`src/rtl/branch_resolve_pipe.sv`:
```
// branch_resolve_pipe
//   Two-stage valid/ready pipeline that resolves RV32/RV64 conditional
//   branches (BEQ/BNE/BLT/BGE/BLTU/BGEU) and produces taken, target,
//   next PC, mispredict, illegal and misaligned flags. It also keeps
//   saturating counters of retired and retired-taken branches.
//
//   S1 holds the raw request. S2 holds the resolved result, which drives
//   the out_* ports directly.
//
// Ports
//   clk, reset        : rising-edge clock, asynchronous active-low reset
//   in_valid/in_ready : request handshake
//   funct3, rs1_val, rs2_val, pc, imm, pred_taken : request payload
//   flush             : synchronous kill of both stages
//   out_valid/out_ready : result handshake
//   out_taken, out_target, out_next_pc, out_mispredict,
//   out_illegal, out_misaligned : result payload
//   branch_count, taken_count   : saturating retire statistics
module branch_resolve_pipe #(
    parameter int XLEN  = 32,
    parameter int CNT_W = 16
) (
    input  logic             clk,
    input  logic             reset,
    input  logic             in_valid,
    output logic             in_ready,
    input  logic [2:0]       funct3,
    input  logic [XLEN-1:0]  rs1_val,
    input  logic [XLEN-1:0]  rs2_val,
    input  logic [XLEN-1:0]  pc,
    input  logic [XLEN-1:0]  imm,
    input  logic             pred_taken,
    input  logic             flush,
    output logic             out_valid,
    input  logic             out_ready,
    output logic             out_taken,
    output logic [XLEN-1:0]  out_target,
    output logic [XLEN-1:0]  out_next_pc,
    output logic             out_mispredict,
    output logic             out_illegal,
    output logic             out_misaligned,
    output logic [CNT_W-1:0] branch_count,
    output logic [CNT_W-1:0] taken_count
);

    // Stage 1 state
    logic            s1_valid_q, s1_valid_d;
    logic [2:0]      s1_funct3_q, s1_funct3_d;
    logic [XLEN-1:0] s1_rs1_q, s1_rs1_d;
    logic [XLEN-1:0] s1_rs2_q, s1_rs2_d;
    logic [XLEN-1:0] s1_pc_q, s1_pc_d;
    logic [XLEN-1:0] s1_imm_q, s1_imm_d;
    logic            s1_pred_q, s1_pred_d;

    // Stage 2 state
    logic            s2_valid_q, s2_valid_d;
    logic            s2_taken_q, s2_taken_d;
    logic [XLEN-1:0] s2_target_q, s2_target_d;
    logic [XLEN-1:0] s2_next_pc_q, s2_next_pc_d;
    logic            s2_mispred_q, s2_mispred_d;
    logic            s2_illegal_q, s2_illegal_d;
    logic            s2_misal_q, s2_misal_d;

    logic [CNT_W-1:0] branch_count_q, branch_count_d;
    logic [CNT_W-1:0] taken_count_q, taken_count_d;

    logic s1_en, s2_en, accept, retire;

    // Resolution of the S1 entry
    logic            res_taken, res_illegal;
    logic [XLEN-1:0] res_target;

    assign s2_en    = !s2_valid_q || out_ready;
    assign s1_en    = !s1_valid_q || s2_en;
    assign in_ready = s1_en;
    assign accept   = in_valid && s1_en;
    // A result presented during flush is killed, so it never retires.
    assign retire   = s2_valid_q && out_ready && !flush;

    always_comb begin
        res_taken   = 1'b0;
        res_illegal = 1'b0;
        res_target  = s1_pc_q + s1_imm_q;
        case (s1_funct3_q)
            3'b000:  res_taken = (s1_rs1_q == s1_rs2_q);
            3'b001:  res_taken = (s1_rs1_q != s1_rs2_q);
            3'b100:  res_taken = ($signed(s1_rs1_q) <  $signed(s1_rs2_q));
            3'b101:  res_taken = ($signed(s1_rs1_q) >= $signed(s1_rs2_q));
            3'b110:  res_taken = (s1_rs1_q <  s1_rs2_q);
            3'b111:  res_taken = (s1_rs1_q >= s1_rs2_q);
            default: res_illegal = 1'b1;
        endcase
    end

    always_comb begin
        s1_valid_d  = s1_en ? in_valid : s1_valid_q;
        s1_funct3_d = s1_funct3_q;
        s1_rs1_d    = s1_rs1_q;
        s1_rs2_d    = s1_rs2_q;
        s1_pc_d     = s1_pc_q;
        s1_imm_d    = s1_imm_q;
        s1_pred_d   = s1_pred_q;
        if (accept) begin
            s1_funct3_d = funct3;
            s1_rs1_d    = rs1_val;
            s1_rs2_d    = rs2_val;
            s1_pc_d     = pc;
            s1_imm_d    = imm;
            s1_pred_d   = pred_taken;
        end

        s2_valid_d   = s2_en ? s1_valid_q : s2_valid_q;
        s2_taken_d   = s2_taken_q;
        s2_target_d  = s2_target_q;
        s2_next_pc_d = s2_next_pc_q;
        s2_mispred_d = s2_mispred_q;
        s2_illegal_d = s2_illegal_q;
        s2_misal_d   = s2_misal_q;
        // Payload only moves with a real entry, so held outputs stay stable.
        if (s2_en && s1_valid_q) begin
            s2_taken_d   = res_taken;
            s2_target_d  = res_target;
            s2_next_pc_d = res_taken ? res_target : s1_pc_q + XLEN'(4);
            s2_mispred_d = (res_taken != s1_pred_q) || res_illegal;
            s2_illegal_d = res_illegal;
            s2_misal_d   = res_taken && (res_target[1:0] != 2'b00);
        end

        if (flush) begin
            s1_valid_d = 1'b0;
            s2_valid_d = 1'b0;
        end

        branch_count_d = branch_count_q;
        taken_count_d  = taken_count_q;
        if (retire) begin
            if (branch_count_q != {CNT_W{1'b1}})
                branch_count_d = branch_count_q + CNT_W'(1);
            if (s2_taken_q && taken_count_q != {CNT_W{1'b1}})
                taken_count_d = taken_count_q + CNT_W'(1);
        end
    end

    always_ff @(posedge clk or negedge reset) begin
        if (!reset) begin
            s1_valid_q     <= 1'b0;
            s1_funct3_q    <= '0;
            s1_rs1_q       <= '0;
            s1_rs2_q       <= '0;
            s1_pc_q        <= '0;
            s1_imm_q       <= '0;
            s1_pred_q      <= 1'b0;
            s2_valid_q     <= 1'b0;
            s2_taken_q     <= 1'b0;
            s2_target_q    <= '0;
            s2_next_pc_q   <= '0;
            s2_mispred_q   <= 1'b0;
            s2_illegal_q   <= 1'b0;
            s2_misal_q     <= 1'b0;
            branch_count_q <= '0;
            taken_count_q  <= '0;
        end else begin
            s1_valid_q     <= s1_valid_d;
            s1_funct3_q    <= s1_funct3_d;
            s1_rs1_q       <= s1_rs1_d;
            s1_rs2_q       <= s1_rs2_d;
            s1_pc_q        <= s1_pc_d;
            s1_imm_q       <= s1_imm_d;
            s1_pred_q      <= s1_pred_d;
            s2_valid_q     <= s2_valid_d;
            s2_taken_q     <= s2_taken_d;
            s2_target_q    <= s2_target_d;
            s2_next_pc_q   <= s2_next_pc_d;
            s2_mispred_q   <= s2_mispred_d;
            s2_illegal_q   <= s2_illegal_d;
            s2_misal_q     <= s2_misal_d;
            branch_count_q <= branch_count_d;
            taken_count_q  <= taken_count_d;
        end
    end

    assign out_valid      = s2_valid_q;
    assign out_taken      = s2_taken_q;
    assign out_target     = s2_target_q;
    assign out_next_pc    = s2_next_pc_q;
    assign out_mispredict = s2_mispred_q;
    assign out_illegal    = s2_illegal_q;
    assign out_misaligned = s2_misal_q;
    assign branch_count   = branch_count_q;
    assign taken_count    = taken_count_q;

endmodule

```
`config.mk`:
```
export PLATFORM = ihp-sg13g2
export DESIGN_NAME = branch_resolve_pipe
export DESIGN_NICKNAME = d
export VERILOG_FILES = /design/src/rtl/branch_resolve_pipe.sv
export SDC_FILE = /design/constraint.sdc
export NUM_CORES = 1
export LEC_CHECK = 0
export BUFFER_PORTS_ARGS = -buffer_cell sg13g2_buf_1
export CAP_MARGIN = 20
export CORE_MARGIN = 35
export CORE_UTILIZATION = 35
export DETAILED_ROUTE_END_ITERATION = 6
export REMOVE_ABC_BUFFERS = 1
export SLEW_MARGIN = 20
export SYNTH_ARGS = -nofsm -noshare
export SYNTH_HDL_FRONTEND = slang
export SYNTH_SLANG_ARGS = --single-unit
export TNS_END_PERCENT = 10
```
`constraint.sdc`:
```
create_clock -name clk -period 2.9 [get_ports clk]
set_input_delay 0.29 -clock clk [delete_from_list [all_inputs] [get_ports clk]]
set_output_delay 0.29 -clock clk [all_outputs]
set_load 0.01 [all_outputs]
```
### Yosys cells after proc, flatten, opt, wreduce, memory -nomap -nowiden

Index checks and enable logic that the tools add are counted.

* reduce and logical (&&, ||, !) cells: 19
* $lt $le $gt $ge: 4
* muxes and demuxes: 7
* equal/unequal tests: 10
* $add $sub $neg: 4

Operator list (count)
* greater-or-equal comparator 32 bit: 2
* less-than comparator 32 bit: 2
* adder 16 x 1 -> 16 bit, second input constant: 2
* adder 32 x 3 -> 32 bit, second input constant: 1
* adder 32 bit: 1
* equality test 32 bit: 1
* two-way mux 32 bit: 1
* != test 16 bit, second input constant: 2
* != test 32 bit: 1
* equality test 3 bit, second input constant: 4
* logical AND 1 bit: 6
* one-hot mux 1 bit (6 select lines): 1
* nonzero test 2 bit: 3
* OR reduction 6 bit: 1
* two-way mux 1 bit: 5
* AND reduction 2 bit: 2
* equality test 3 x 1 -> 1 bit, second input constant: 1
* logical NOT 1 bit: 3
* logical NOT 3 bit: 1
* logical OR 1 bit: 3
* != test 1 bit: 1

* input port bits: 137
* flip-flop bits (word level): 234
* logic and storage cells: 60

### Logic depth before layout (Yosys ltp)

Gate-level depths: netlist (run 1).

* depth after elaboration: 5
* gate-level depth with buffers: 15
* depth with buffers taken out: 11

### Worst setup path before layout (run 1)

OpenSTA, ideal clock, no wires.

* path type: flip-flop to flip-flop
* start: register s1_pc_q[5]
* end: register s2_next_pc_q[29] (netlist: out_next_pc[29])
* stages on the path, launching flop included: 15
* setup slack: 0.805 ns
* data required time: 2.769 ns
* arrival: 1.963 ns
* path through: dfrbpq_1 buf_16 and4_2 nand4_1 nor2_2 and3_1 buf_8 nand4_1 nor3_2 and2_1 buf_8 nand4_1 and3_1 o21ai_1 nand4_1

* word-level cells in the longest chain between the ends: 2
* elaborated cells between the ends (all ways): 3
* those cells by class: 2 x add/sub; 1 x mux

RTL lines
* start, declared: RTL line 51 `logic [XLEN-1:0] s1_pc_q, s1_pc_d;`
* start signal, assigned: RTL line 167 `s1_pc_q <= s1_pc_d;`
* adder 32 x 3 -> 32 bit / adder 32 bit (equally long branches): RTL line 123, 83
* two-way mux 32 bit *: RTL line 123 `s2_next_pc_d = res_taken ? res_target : s1_pc_q + XLEN'(4);`
* end signal, assigned: RTL line 173 `s2_next_pc_q <= s2_next_pc_d;`
* end, declared: RTL line 59 `logic [XLEN-1:0] s2_next_pc_q, s2_next_pc_d;`

Every way passes the cells marked *; elsewhere a longest branch is shown, timed or not.
A chain may end at the register's enable or synchronous reset.

### Final worst setup path (run 1)

* start: register s1_rs1_q[20]
* end: register s2_next_pc_q[27] (netlist: out_next_pc[27])

* word-level cells in the longest chain between the ends: 3
* elaborated cells between the ends (all ways): 8
* those cells by class: 4 x order compare; 2 x eq/ne; 2 x mux

RTL lines
* start, declared: RTL line 49 `logic [XLEN-1:0] s1_rs1_q, s1_rs1_d;`
* start signal, assigned: RTL line 165 `s1_rs1_q <= s1_rs1_d;`
* greater-or-equal comparator 32 bit (tied with other cells): RTL line 90 `3'b111: res_taken = (s1_rs1_q >= s1_rs2_q);`
* one-hot mux 1 bit (6 select lines) *: RTL line 84 `case (s1_funct3_q)`
* two-way mux 32 bit *: RTL line 123

Marked as above.

==> flow_summary.toml, run 1 <==
[placement]
place_congestion = 0.564
portBuffers = 238
placed_area_sq_um = 24700
hpwl_um = 44300
dp_cells = 1502

[setup_path]
crit_top_cell = "mux2_1"
crit_chain = "xnor2_1, nand4_1, nor3_1, nand4_1, nor4_1, mux2_1, o21ai_1, nor3_1, buf_1, buf_1, mux2_1, mux2_1"
worstSetupStartpointType = "flop"
cp_data_required_time_ns = 3.07
path_class = "flop to flop"
crit_arrival_ns = 2.80
max_stage_delay_ns = 0.30
cp_max_fo = 8
worst_setup_path_end_kind = "flop"
cpMaxStageDelayCell = "nor4_1"

[cells_and_area]
fin_area_sq_um = 26400
nNetsFinal = 1680
layout.cells.non_filler = 1544
fill_cells = 3956
antenna_cells = 0
drive_above_1_share_pct = 3.89
syn_to_final_growth_pct = 13.3
post-route-util_pct = 40.4

[sta]
max_freq_mhz = 380
drv_slew = 0
hold_viol = 0
max_slew_margin_pct = 77.7
holdWs_ns = 0.171
worst_pin_slew_ns = 0.560
post-route-min-period_ns = 2.63
drv_fanout = 0
clock_skew_ns = 0.00973
rsz0062_at_grt = "no"
setup_viol = 0
finalCritPeriodShare_pct = 90.8

[cts]
insertion_delay_ns = 0.30
root_buffer = "buf_8"
clk_path_buf_depth = 3
postCtsSetupRepairBufs = 0
numCtsBuffers = 39
cts_tree = "done"
cts_hold_buf = 0
clk_pin_slew_worst_paths_ns = 0.03
htree_levels = 3
cts_resized = 0
cts_sinks = 234

[drt]
wl_metal4_um = 616
drc_errors = 0
totalWireLength_um = 53700
via_count = 9640
detail-route-antenna-nets = 0
metal2_length_um = 25900
wire_per_inst_um = 34.8
wl_metal3_um = 27200
drt-pass1-iter-count = 4
drt_iter0_markers = 417
detail_route.vias_per_cell = 6.24

[yosys]
synth_top_cell_by_area = "dfrbpq_1"
synth_area_per_cell_sq_um = 18.8
postSynthCellCount = 1236
ys_types = 36
yosysTopAreaCellShare_pct = 49.2
post-synth-top-count-cell = "dfrbpq_1"
ys_seq_area_share_pct = 49.2
synth_area_leaders = "dfrbpq_1, mux2_1, xnor2_1"
yosysWarnings = 1
syn_area_sq_um = 23300
synth_common_cells = "dfrbpq_1, mux2_1, xnor2_1"
synth_seq_cells = 234
synthFlopType = "dfrbpq_1"

[floorplan]
nWellTaps = 0
io-pin-count = 239
die_w_um = 328
initial_core_util_pct = 35.7
fp-row-count = 67
die_area_sq_um = 108000
die-height_um = 328
core_area_sq_um = 65300

[min_path]
hold_class = "primary input to flop"

[power_and_ir_drop]
seqPwrFrac_pct = 53.9
combPwrFrac_pct = 17.5
intPower_w = 0.00776
powerDensity_nw_per_um2 = 379
swShare_pct = 22.5
p_leak_nw = 2590
p_sw_w = 0.00225
peakVddDrop_mv = 5.06
p_total_w = 0.0100
clkPwrFrac_pct = 28.5

[grt]
grt_pass1_vias = 10300
grt_usage_pct = 6.37
grt_pass1_wl_um = 77800
antenna_found_initial = 0
grt_max_degree = 9
overflow = 0

[outcome]
outcome = "finished, final reports clean"

[job]
max_cap_violations = 0
sequential cells by signal (all words and copies together) (netlist names):
name	count
out_mispredict	1
taken_count	16
s1_rs2_q	32
s1_funct3_q	3
s1_pred_q	1
s1_imm_q	32
out_misaligned	1
s1_pc_q	32
s1_valid_q	1
out_taken	1
out_valid	1
out_target	32
s1_rs1_q	32
out_next_pc	32
out_illegal	1
branch_count	16
placed cells by master (no fill, tap or decap), types with 31 or more instances in the layout:
cell	netlist	layout
xor2_1	46	46
nand4_1	49	49
xnor2_1	89	89
buf_16	1	33
mux2_1	168	168
o21ai_1	83	83
inv_1	56	56
nand2_1	87	87
buf_1	50	349
dfrbpq_1	234	234
nor2_1	49	49
nand3_1	40	40
a21oi_1	31	31
worst max-delay path: cells and delay by family, from the launching register on:
kind,cells,cell delay (ns)
xor+xnor,1,0.12
simple gates,5,1.13
buf+inv,2,0.46
mux,3,0.49
compound gates,1,0.11
flops,1,0.22
metal layers:
layer   global-route usage, %  share of wire (%)
Metal2                   14.0                 48
Metal3                   11.7                 51
Metal5                      0             0.0093
Metal4                      0                1.1
layout make-up:
cell class | instances | area [sq um] | share of cell area [%]
clock buffer | 42 | 1710 | 6.47
sequential | 234 | 11500 | 43.4
multi-input combinational | 852 | 10300 | 39.0
inverter | 56 | 305 | 1.15
timing repair buffer | 360 | 2630 | 9.97
power by group through the flow:
stage | registers, W | logic (W) | clock network [W]
global route | 0.00546 | 0.00196 | 0.00301
CTS | 0.00541 | 0.00180 | 0.00290
detailed placement | 0.00544 | 0.00179 | 0
finish | 0.00540 | 0.00175 | 0.00285
global placement | 0.00541 | 0.00178 | 0
floorplan | 0.00546 | 0.00103 | 0
kinds of logic (layout without fill, tap and decap cells):
logic type                count (synthesis)  count (layout)  synth area share (%)
and+or+nand+nor                         386             386                  15.5
AOI/OAI and AO/OA                       162             162                  7.07
DFF                                     234             234                  49.2
xor gates and xnor gates                135             135                  8.41
muxes                                   169             169                  13.2
buffers and inverters                   150             458                  6.62
through the flow:
stage	setup TNS, ns	worst slack, ns
6_report	0	0.268
4_1_cts	0	0.249
3_3_place_gp	0	0.415
2_1_floorplan	-136.37	-1.04
3_5_place_dp	0	0.259
5_1_grt	0	0.0569
path summary, 6_finish.rpt:
kind / slack [ns] / start / end / cells after the start
worst min-delay path: 0.17 / in_valid / s1_valid_q$_DFFE_PN0P_ / 3
worst min register to register: 0.28 / out_target[29]$_DFFE_PN0P_ / out_target[29]$_DFFE_PN0P_ / 2
min in group asynchronous: 0.37 / reset / s1_rs2_q[2]$_DFFE_PN0P_ / 1
worst max register to register: 0.27 / s1_rs1_q[20]$_DFFE_PN0P_ / out_next_pc[27]$_DFFE_PN0P_ / 12
max in group asynchronous: 1.58 / reset / s1_imm_q[26]$_DFFE_PN0P_ / 5
worst max-delay path: 0.27 / s1_rs1_q[20]$_DFFE_PN0P_ / out_next_pc[27]$_DFFE_PN0P_ / 12
No activity file was read; power rests on OpenSTA's default activity.
==> inputs of run 2 (changes only) <==
--- a/config.mk
+++ b/config.mk
@@ -9,5 +9,7 @@
 export CAP_MARGIN = 20
-export CORE_MARGIN = 35
+export CELL_PAD_IN_SITES_DETAIL_PLACEMENT = 2
+export CELL_PAD_IN_SITES_GLOBAL_PLACEMENT = 2
 export CORE_UTILIZATION = 35
 export DETAILED_ROUTE_END_ITERATION = 6
+export PLACE_DENSITY_LB_ADDON = 0.1
 export REMOVE_ABC_BUFFERS = 1
--- a/constraint.sdc
+++ b/constraint.sdc
@@ -3,2 +3,2 @@
 set_output_delay 0.29 -clock clk [all_outputs]
-set_load 0.01 [all_outputs]
+set_load 0.02 [all_outputs]
==> flow_summary.toml, run 2 (synthesized netlist as in run 1, its figures left out) <==
[outcome]
outcome = "finished, final reports clean"

[drt]
detail_route.vias_per_cell = 6.28
drc_errors = 0
totalWireLength_um = 54000
drt_iter0_markers = 400
detail-route-antenna-nets = 0
drt-pass1-iter-count = 4
wire_per_inst_um = 34.8
via_count = 9754

[setup_path]
cp_data_required_time_ns = 3.08
worstSetupStartpointType = "flop"
path_buf_inv = 4
crit_arrival_ns = 2.78
worst-path-stages = 14
crit_chain = "xnor2_1, nand4_1, nor3_1, nand4_1, buf_2, nor4_1, mux2_1, o21ai_1, nor3_1, buf_2, buf_2, buf_1, or4_1, nand4_1"
max_stage_delay_ns = 0.27
cp_max_fo = 7
crit_family = "simple AND/OR/NAND/NOR gates"
ff2ff_path_depth = 14
cpMaxStageDelayCell = "nor4_1"
path_class = "flop to flop"
worst_setup_path_end_kind = "flop"

[floorplan]
die_area_sq_um = 85800
nWellTaps = 0
die_w_um = 293
initial_core_util_pct = 35.8
fp-row-count = 67
die-height_um = 293
io-pin-count = 239
core_area_sq_um = 65200

[cells_and_area]
final_cell_mix = "buf_1, dfrbpq_1, mux2_1"
mostFrequentLayoutCell = "buf_1"
drive_above_1_share_pct = 3.80
antenna_cells = 0
syn_to_final_growth_pct = 13.7
nNetsFinal = 1690

[power_and_ir_drop]
p_leak_nw = 2540
peakVddDrop_mv = 8.44
powerDensity_nw_per_um2 = 384
p_total_w = 0.0102

[cts]
clk_path_buf_depth = 3
cts_hold_buf = 0
root_buffer = "buf_8"
insertion_delay_ns = 0.31
clk_pin_slew_worst_paths_ns = 0.03
cts_tree = "done"
htree_levels = 3
numCtsBuffers = 39
cts_sinks = 234

[min_path]
hold_class = "primary input to flop"
hold_depth = 2

[sta]
finalCritPeriodShare_pct = 89.7
worst_pin_slew_ns = 0.529
rsz0062_at_grt = "no"
setup_viol = 0
fin_setup_tns_ns = 0
drv_slew = 0
drv_fanout = 0
max_slew_margin_pct = 78.9
hold_viol = 0
clock_skew_ns = 0.0110
post-route-min-period_ns = 2.60
max_freq_mhz = 384

[placement]
place_congestion = 0.525
portBuffers = 238
hpwl_um = 43300

[grt]
grt_pass1_vias = 11200
grt_max_degree = 9
overflow = 0
grt_pass1_wl_um = 82100
antenna_found_initial = 0
grt_usage_pct = 8.23

[job]
max_cap_violations = 0
-- run 2: changes by cell type in the layout (fill, tap and decap cells not counted), sizes merged --
| cell | previous run | this run |
|---|---|---|
| buf | 402 | 412 |
-- run 2: final timing paths --
kind | start | to | slack [ns]
setup / recovery | s1_rs1_q[20]$_DFFE_PN0P_ | out_next_pc[29]$_DFFE_PN0P_ | 0.30
hold / removal | flush | s1_valid_q$_DFFE_PN0P_ | 0.16
setup reg to reg | s1_rs1_q[20]$_DFFE_PN0P_ | out_next_pc[29]$_DFFE_PN0P_ | 0.30
hold reg to reg | out_target[3]$_DFFE_PN0P_ | out_target[3]$_DFFE_PN0P_ | 0.28
max in group asynchronous | reset | out_misaligned$_DFFE_PN0P_ | 1.66
min in group asynchronous | reset | s1_rs2_q[3]$_DFFE_PN0P_ | 0.35
-- run 2: cell type report --
cell class | count | area [sq um]
fillers | 4233 | 38700
flip-flops and latches | 234 | 11500
multi-input cells | 852 | 10300
repair buffers | 370 | 2710
clock buffers | 42 | 1710
inverters | 56 | 305
-- run 2: stage by stage --
step                instance area, sq um  cells  worst slack, ns  util [%]  hold WS [ns]
floorplan                          22100   1142            -1.09         -         0.283
global placement                   24800   1511            0.349      38.0         0.270
detailed placement                 24800   1511            0.209      38.0         0.277
CTS                                26500   1553            0.163      40.6         0.118
global route                       26500   1554           0.0384      40.6         0.114
finish                             26500   1554            0.297      40.6         0.164
-- run 2: worst reg2reg max path: cells and delay by family (launching register included) --
| kind | cells | stage delay [ns] |
|---|---|---|
| simple gates | 7 | 1.15 |
| buf+inv | 4 | 0.57 |
| mux | 1 | 0.23 |
| flops | 1 | 0.22 |
| compound gates | 1 | 0.20 |
| xor+xnor | 1 | 0.12 |
-- run 2: what timing repair did --
action	CTS	global route
endpoints found under the setup margin	0	6
setup buffers	0	1
gates resized for setup	0	1
-- run 2: per-layer routing --
layer,wire [um],track usage [%],vias to the layer above
Metal5,0,0,-
Metal2,28400,19.4,4580
Metal4,183,0.0349,0
Metal1,-,-,5129
Metal3,25500,14.0,45
-- run 2: report_power, final --
group / internal [W] / switching [W] / total, W
sequential: 0.00510 / 0.000324 / 0.00542
combinational: 0.000788 / 0.00108 / 0.00187
clock: 0.00188 / 0.00101 / 0.00289
==> inputs of run 3 (changes only) <==
Settings changed: CORE_UTILIZATION 35 to 39.
==> flow_summary.toml, run 3 (synthesized netlist as in run 1, its figures left out) <==
[power_and_ir_drop]
p_leak_nw = 2150
p_total_w = 0.0102
powerDensity_nw_per_um2 = 385
peakVddDrop_mv = 7.15

[cells_and_area]
fin_area_sq_um = 26500
syn_to_final_growth_pct = 13.5
nNetsFinal = 1683
layout.cells.non_filler = 1547
fill_cells = 3749
drive_above_1_share_pct = 4.14
final_cell_mix = "buf_1, dfrbpq_1, mux2_1"
antenna_cells = 0
mostFrequentLayoutCell = "buf_1"

[grt]
overflow = 0
grt_max_degree = 9
grt_pass1_vias = 11100
grt_pass1_wl_um = 82100
grt_usage_pct = 9.02
antenna_found_initial = 0

[setup_path]
path_class = "flop to flop"
worst_setup_path_end_kind = "flop"
worstSetupStartpointType = "flop"
cp_max_fo = 8
cp_data_required_time_ns = 3.07
crit_arrival_ns = 2.75

[sta]
drv_slew = 0
fin_setup_tns_ns = 0
worst_pin_slew_ns = 0.418
max_freq_mhz = 388
clock_skew_ns = 0.0104
drv_fanout = 0
holdWs_ns = 0.163
setup_viol = 0
post-route-min-period_ns = 2.58
finalCritPeriodShare_pct = 88.9
hold_viol = 0
rsz0062_at_grt = "no"
max_slew_margin_pct = 83.3

[cts]
htree_levels = 3
cts_resized = 0
cts_sinks = 234
numCtsBuffers = 39
postCtsSetupRepairBufs = 0
cts_hold_buf = 0
cts_tree = "done"
clk_path_buf_depth = 3
root_buffer = "buf_8"
insertion_delay_ns = 0.30
clk_pin_slew_worst_paths_ns = 0.03

[placement]
portBuffers = 238
dp_cells = 1505
hpwl_um = 43000
placed_area_sq_um = 24700
place_congestion = 0.522

[floorplan]
die_area_sq_um = 78100
initial_core_util_pct = 39.5
core_area_sq_um = 59000
die_w_um = 279
nWellTaps = 0
die-height_um = 279
fp-row-count = 64
io-pin-count = 239

[drt]
detail-route-antenna-nets = 0
detail_route.vias_per_cell = 6.30
drt-pass1-iter-count = 4
via_count = 9741
wire_per_inst_um = 34.8
drt_iter0_markers = 370
totalWireLength_um = 53800
drc_errors = 0

[outcome]
outcome = "finished, final reports clean"

[job]
max_cap_violations = 0

[min_path]
hold_class = "primary input to flop"
## run 3: changes by cell type in the layout (fill, tap and decap cells not counted), sizes merged
cell,change
buf,-7
## run 3: per-stage QoR
stage	setup WS [ns]	utilization [%]
final	0.321	44.8
after global routing	0.0860	44.8
after CTS	0.267	44.8
after detailed placement	0.284	41.9
after global placement	0.393	41.9
after floorplan	-1.09	-
## run 3: layout make-up
cell class                      count  area, sq um  share of cell area (%)
Sequential cell                   234        11500                    43.3
Clock buffer                       42         1710                    6.46
Timing Repair Buffer              363         2680                    10.1
Multi-Input combinational cell    852        10300                    38.9
Inverter                           56          305                    1.15
## run 3: worst max-delay path: stages (launching register included)
cell,delay [ns]
dfrbpq_1,0.21
xnor2_1,0.11
nand4_1,0.20
nor3_1,0.23
nand4_1,0.22
nor4_1,0.28
mux2_1,0.22
o21ai_1,0.17
or3_1,0.35
buf_2,0.22
or4_1,0.12
nand4_1,0.11
## run 3: where the power goes
group          internal, W  total [W]  switching, W
Sequential         0.00510    0.00544      0.000341
Combinational     0.000784    0.00185       0.00107
Clock              0.00188    0.00290       0.00102
Total              0.00776     0.0102       0.00243
## run 3: metal layers
layer	routed length, um	up-vias	part of all wire (%)	GRT usage [%]
Metal5	0	-	0	0
Metal3	24700	47	46	14.7
Metal4	218	0	0.41	0
Metal1	-	5108	-	-
Metal2	28900	4586	54	22.0
## run 3: path summary, 6_finish.rpt
path / from / cells after the start / end / slack [ns]
worst max-delay path: s1_rs1_q[20]$_DFFE_PN0P_ / 11 / out_next_pc[22]$_DFFE_PN0P_ / 0.32
worst min-delay path: flush / 2 / out_valid$_DFFE_PN0P_ / 0.16
worst max register to register: s1_rs1_q[20]$_DFFE_PN0P_ / 11 / out_next_pc[22]$_DFFE_PN0P_ / 0.32
worst min register to register: out_target[14]$_DFFE_PN0P_ / 2 / out_target[14]$_DFFE_PN0P_ / 0.28
max in group asynchronous: reset / 4 / s1_pc_q[3]$_DFFE_PN0P_ / 1.69
min in group asynchronous: reset / 2 / s1_imm_q[20]$_DFFE_PN0P_ / 0.57
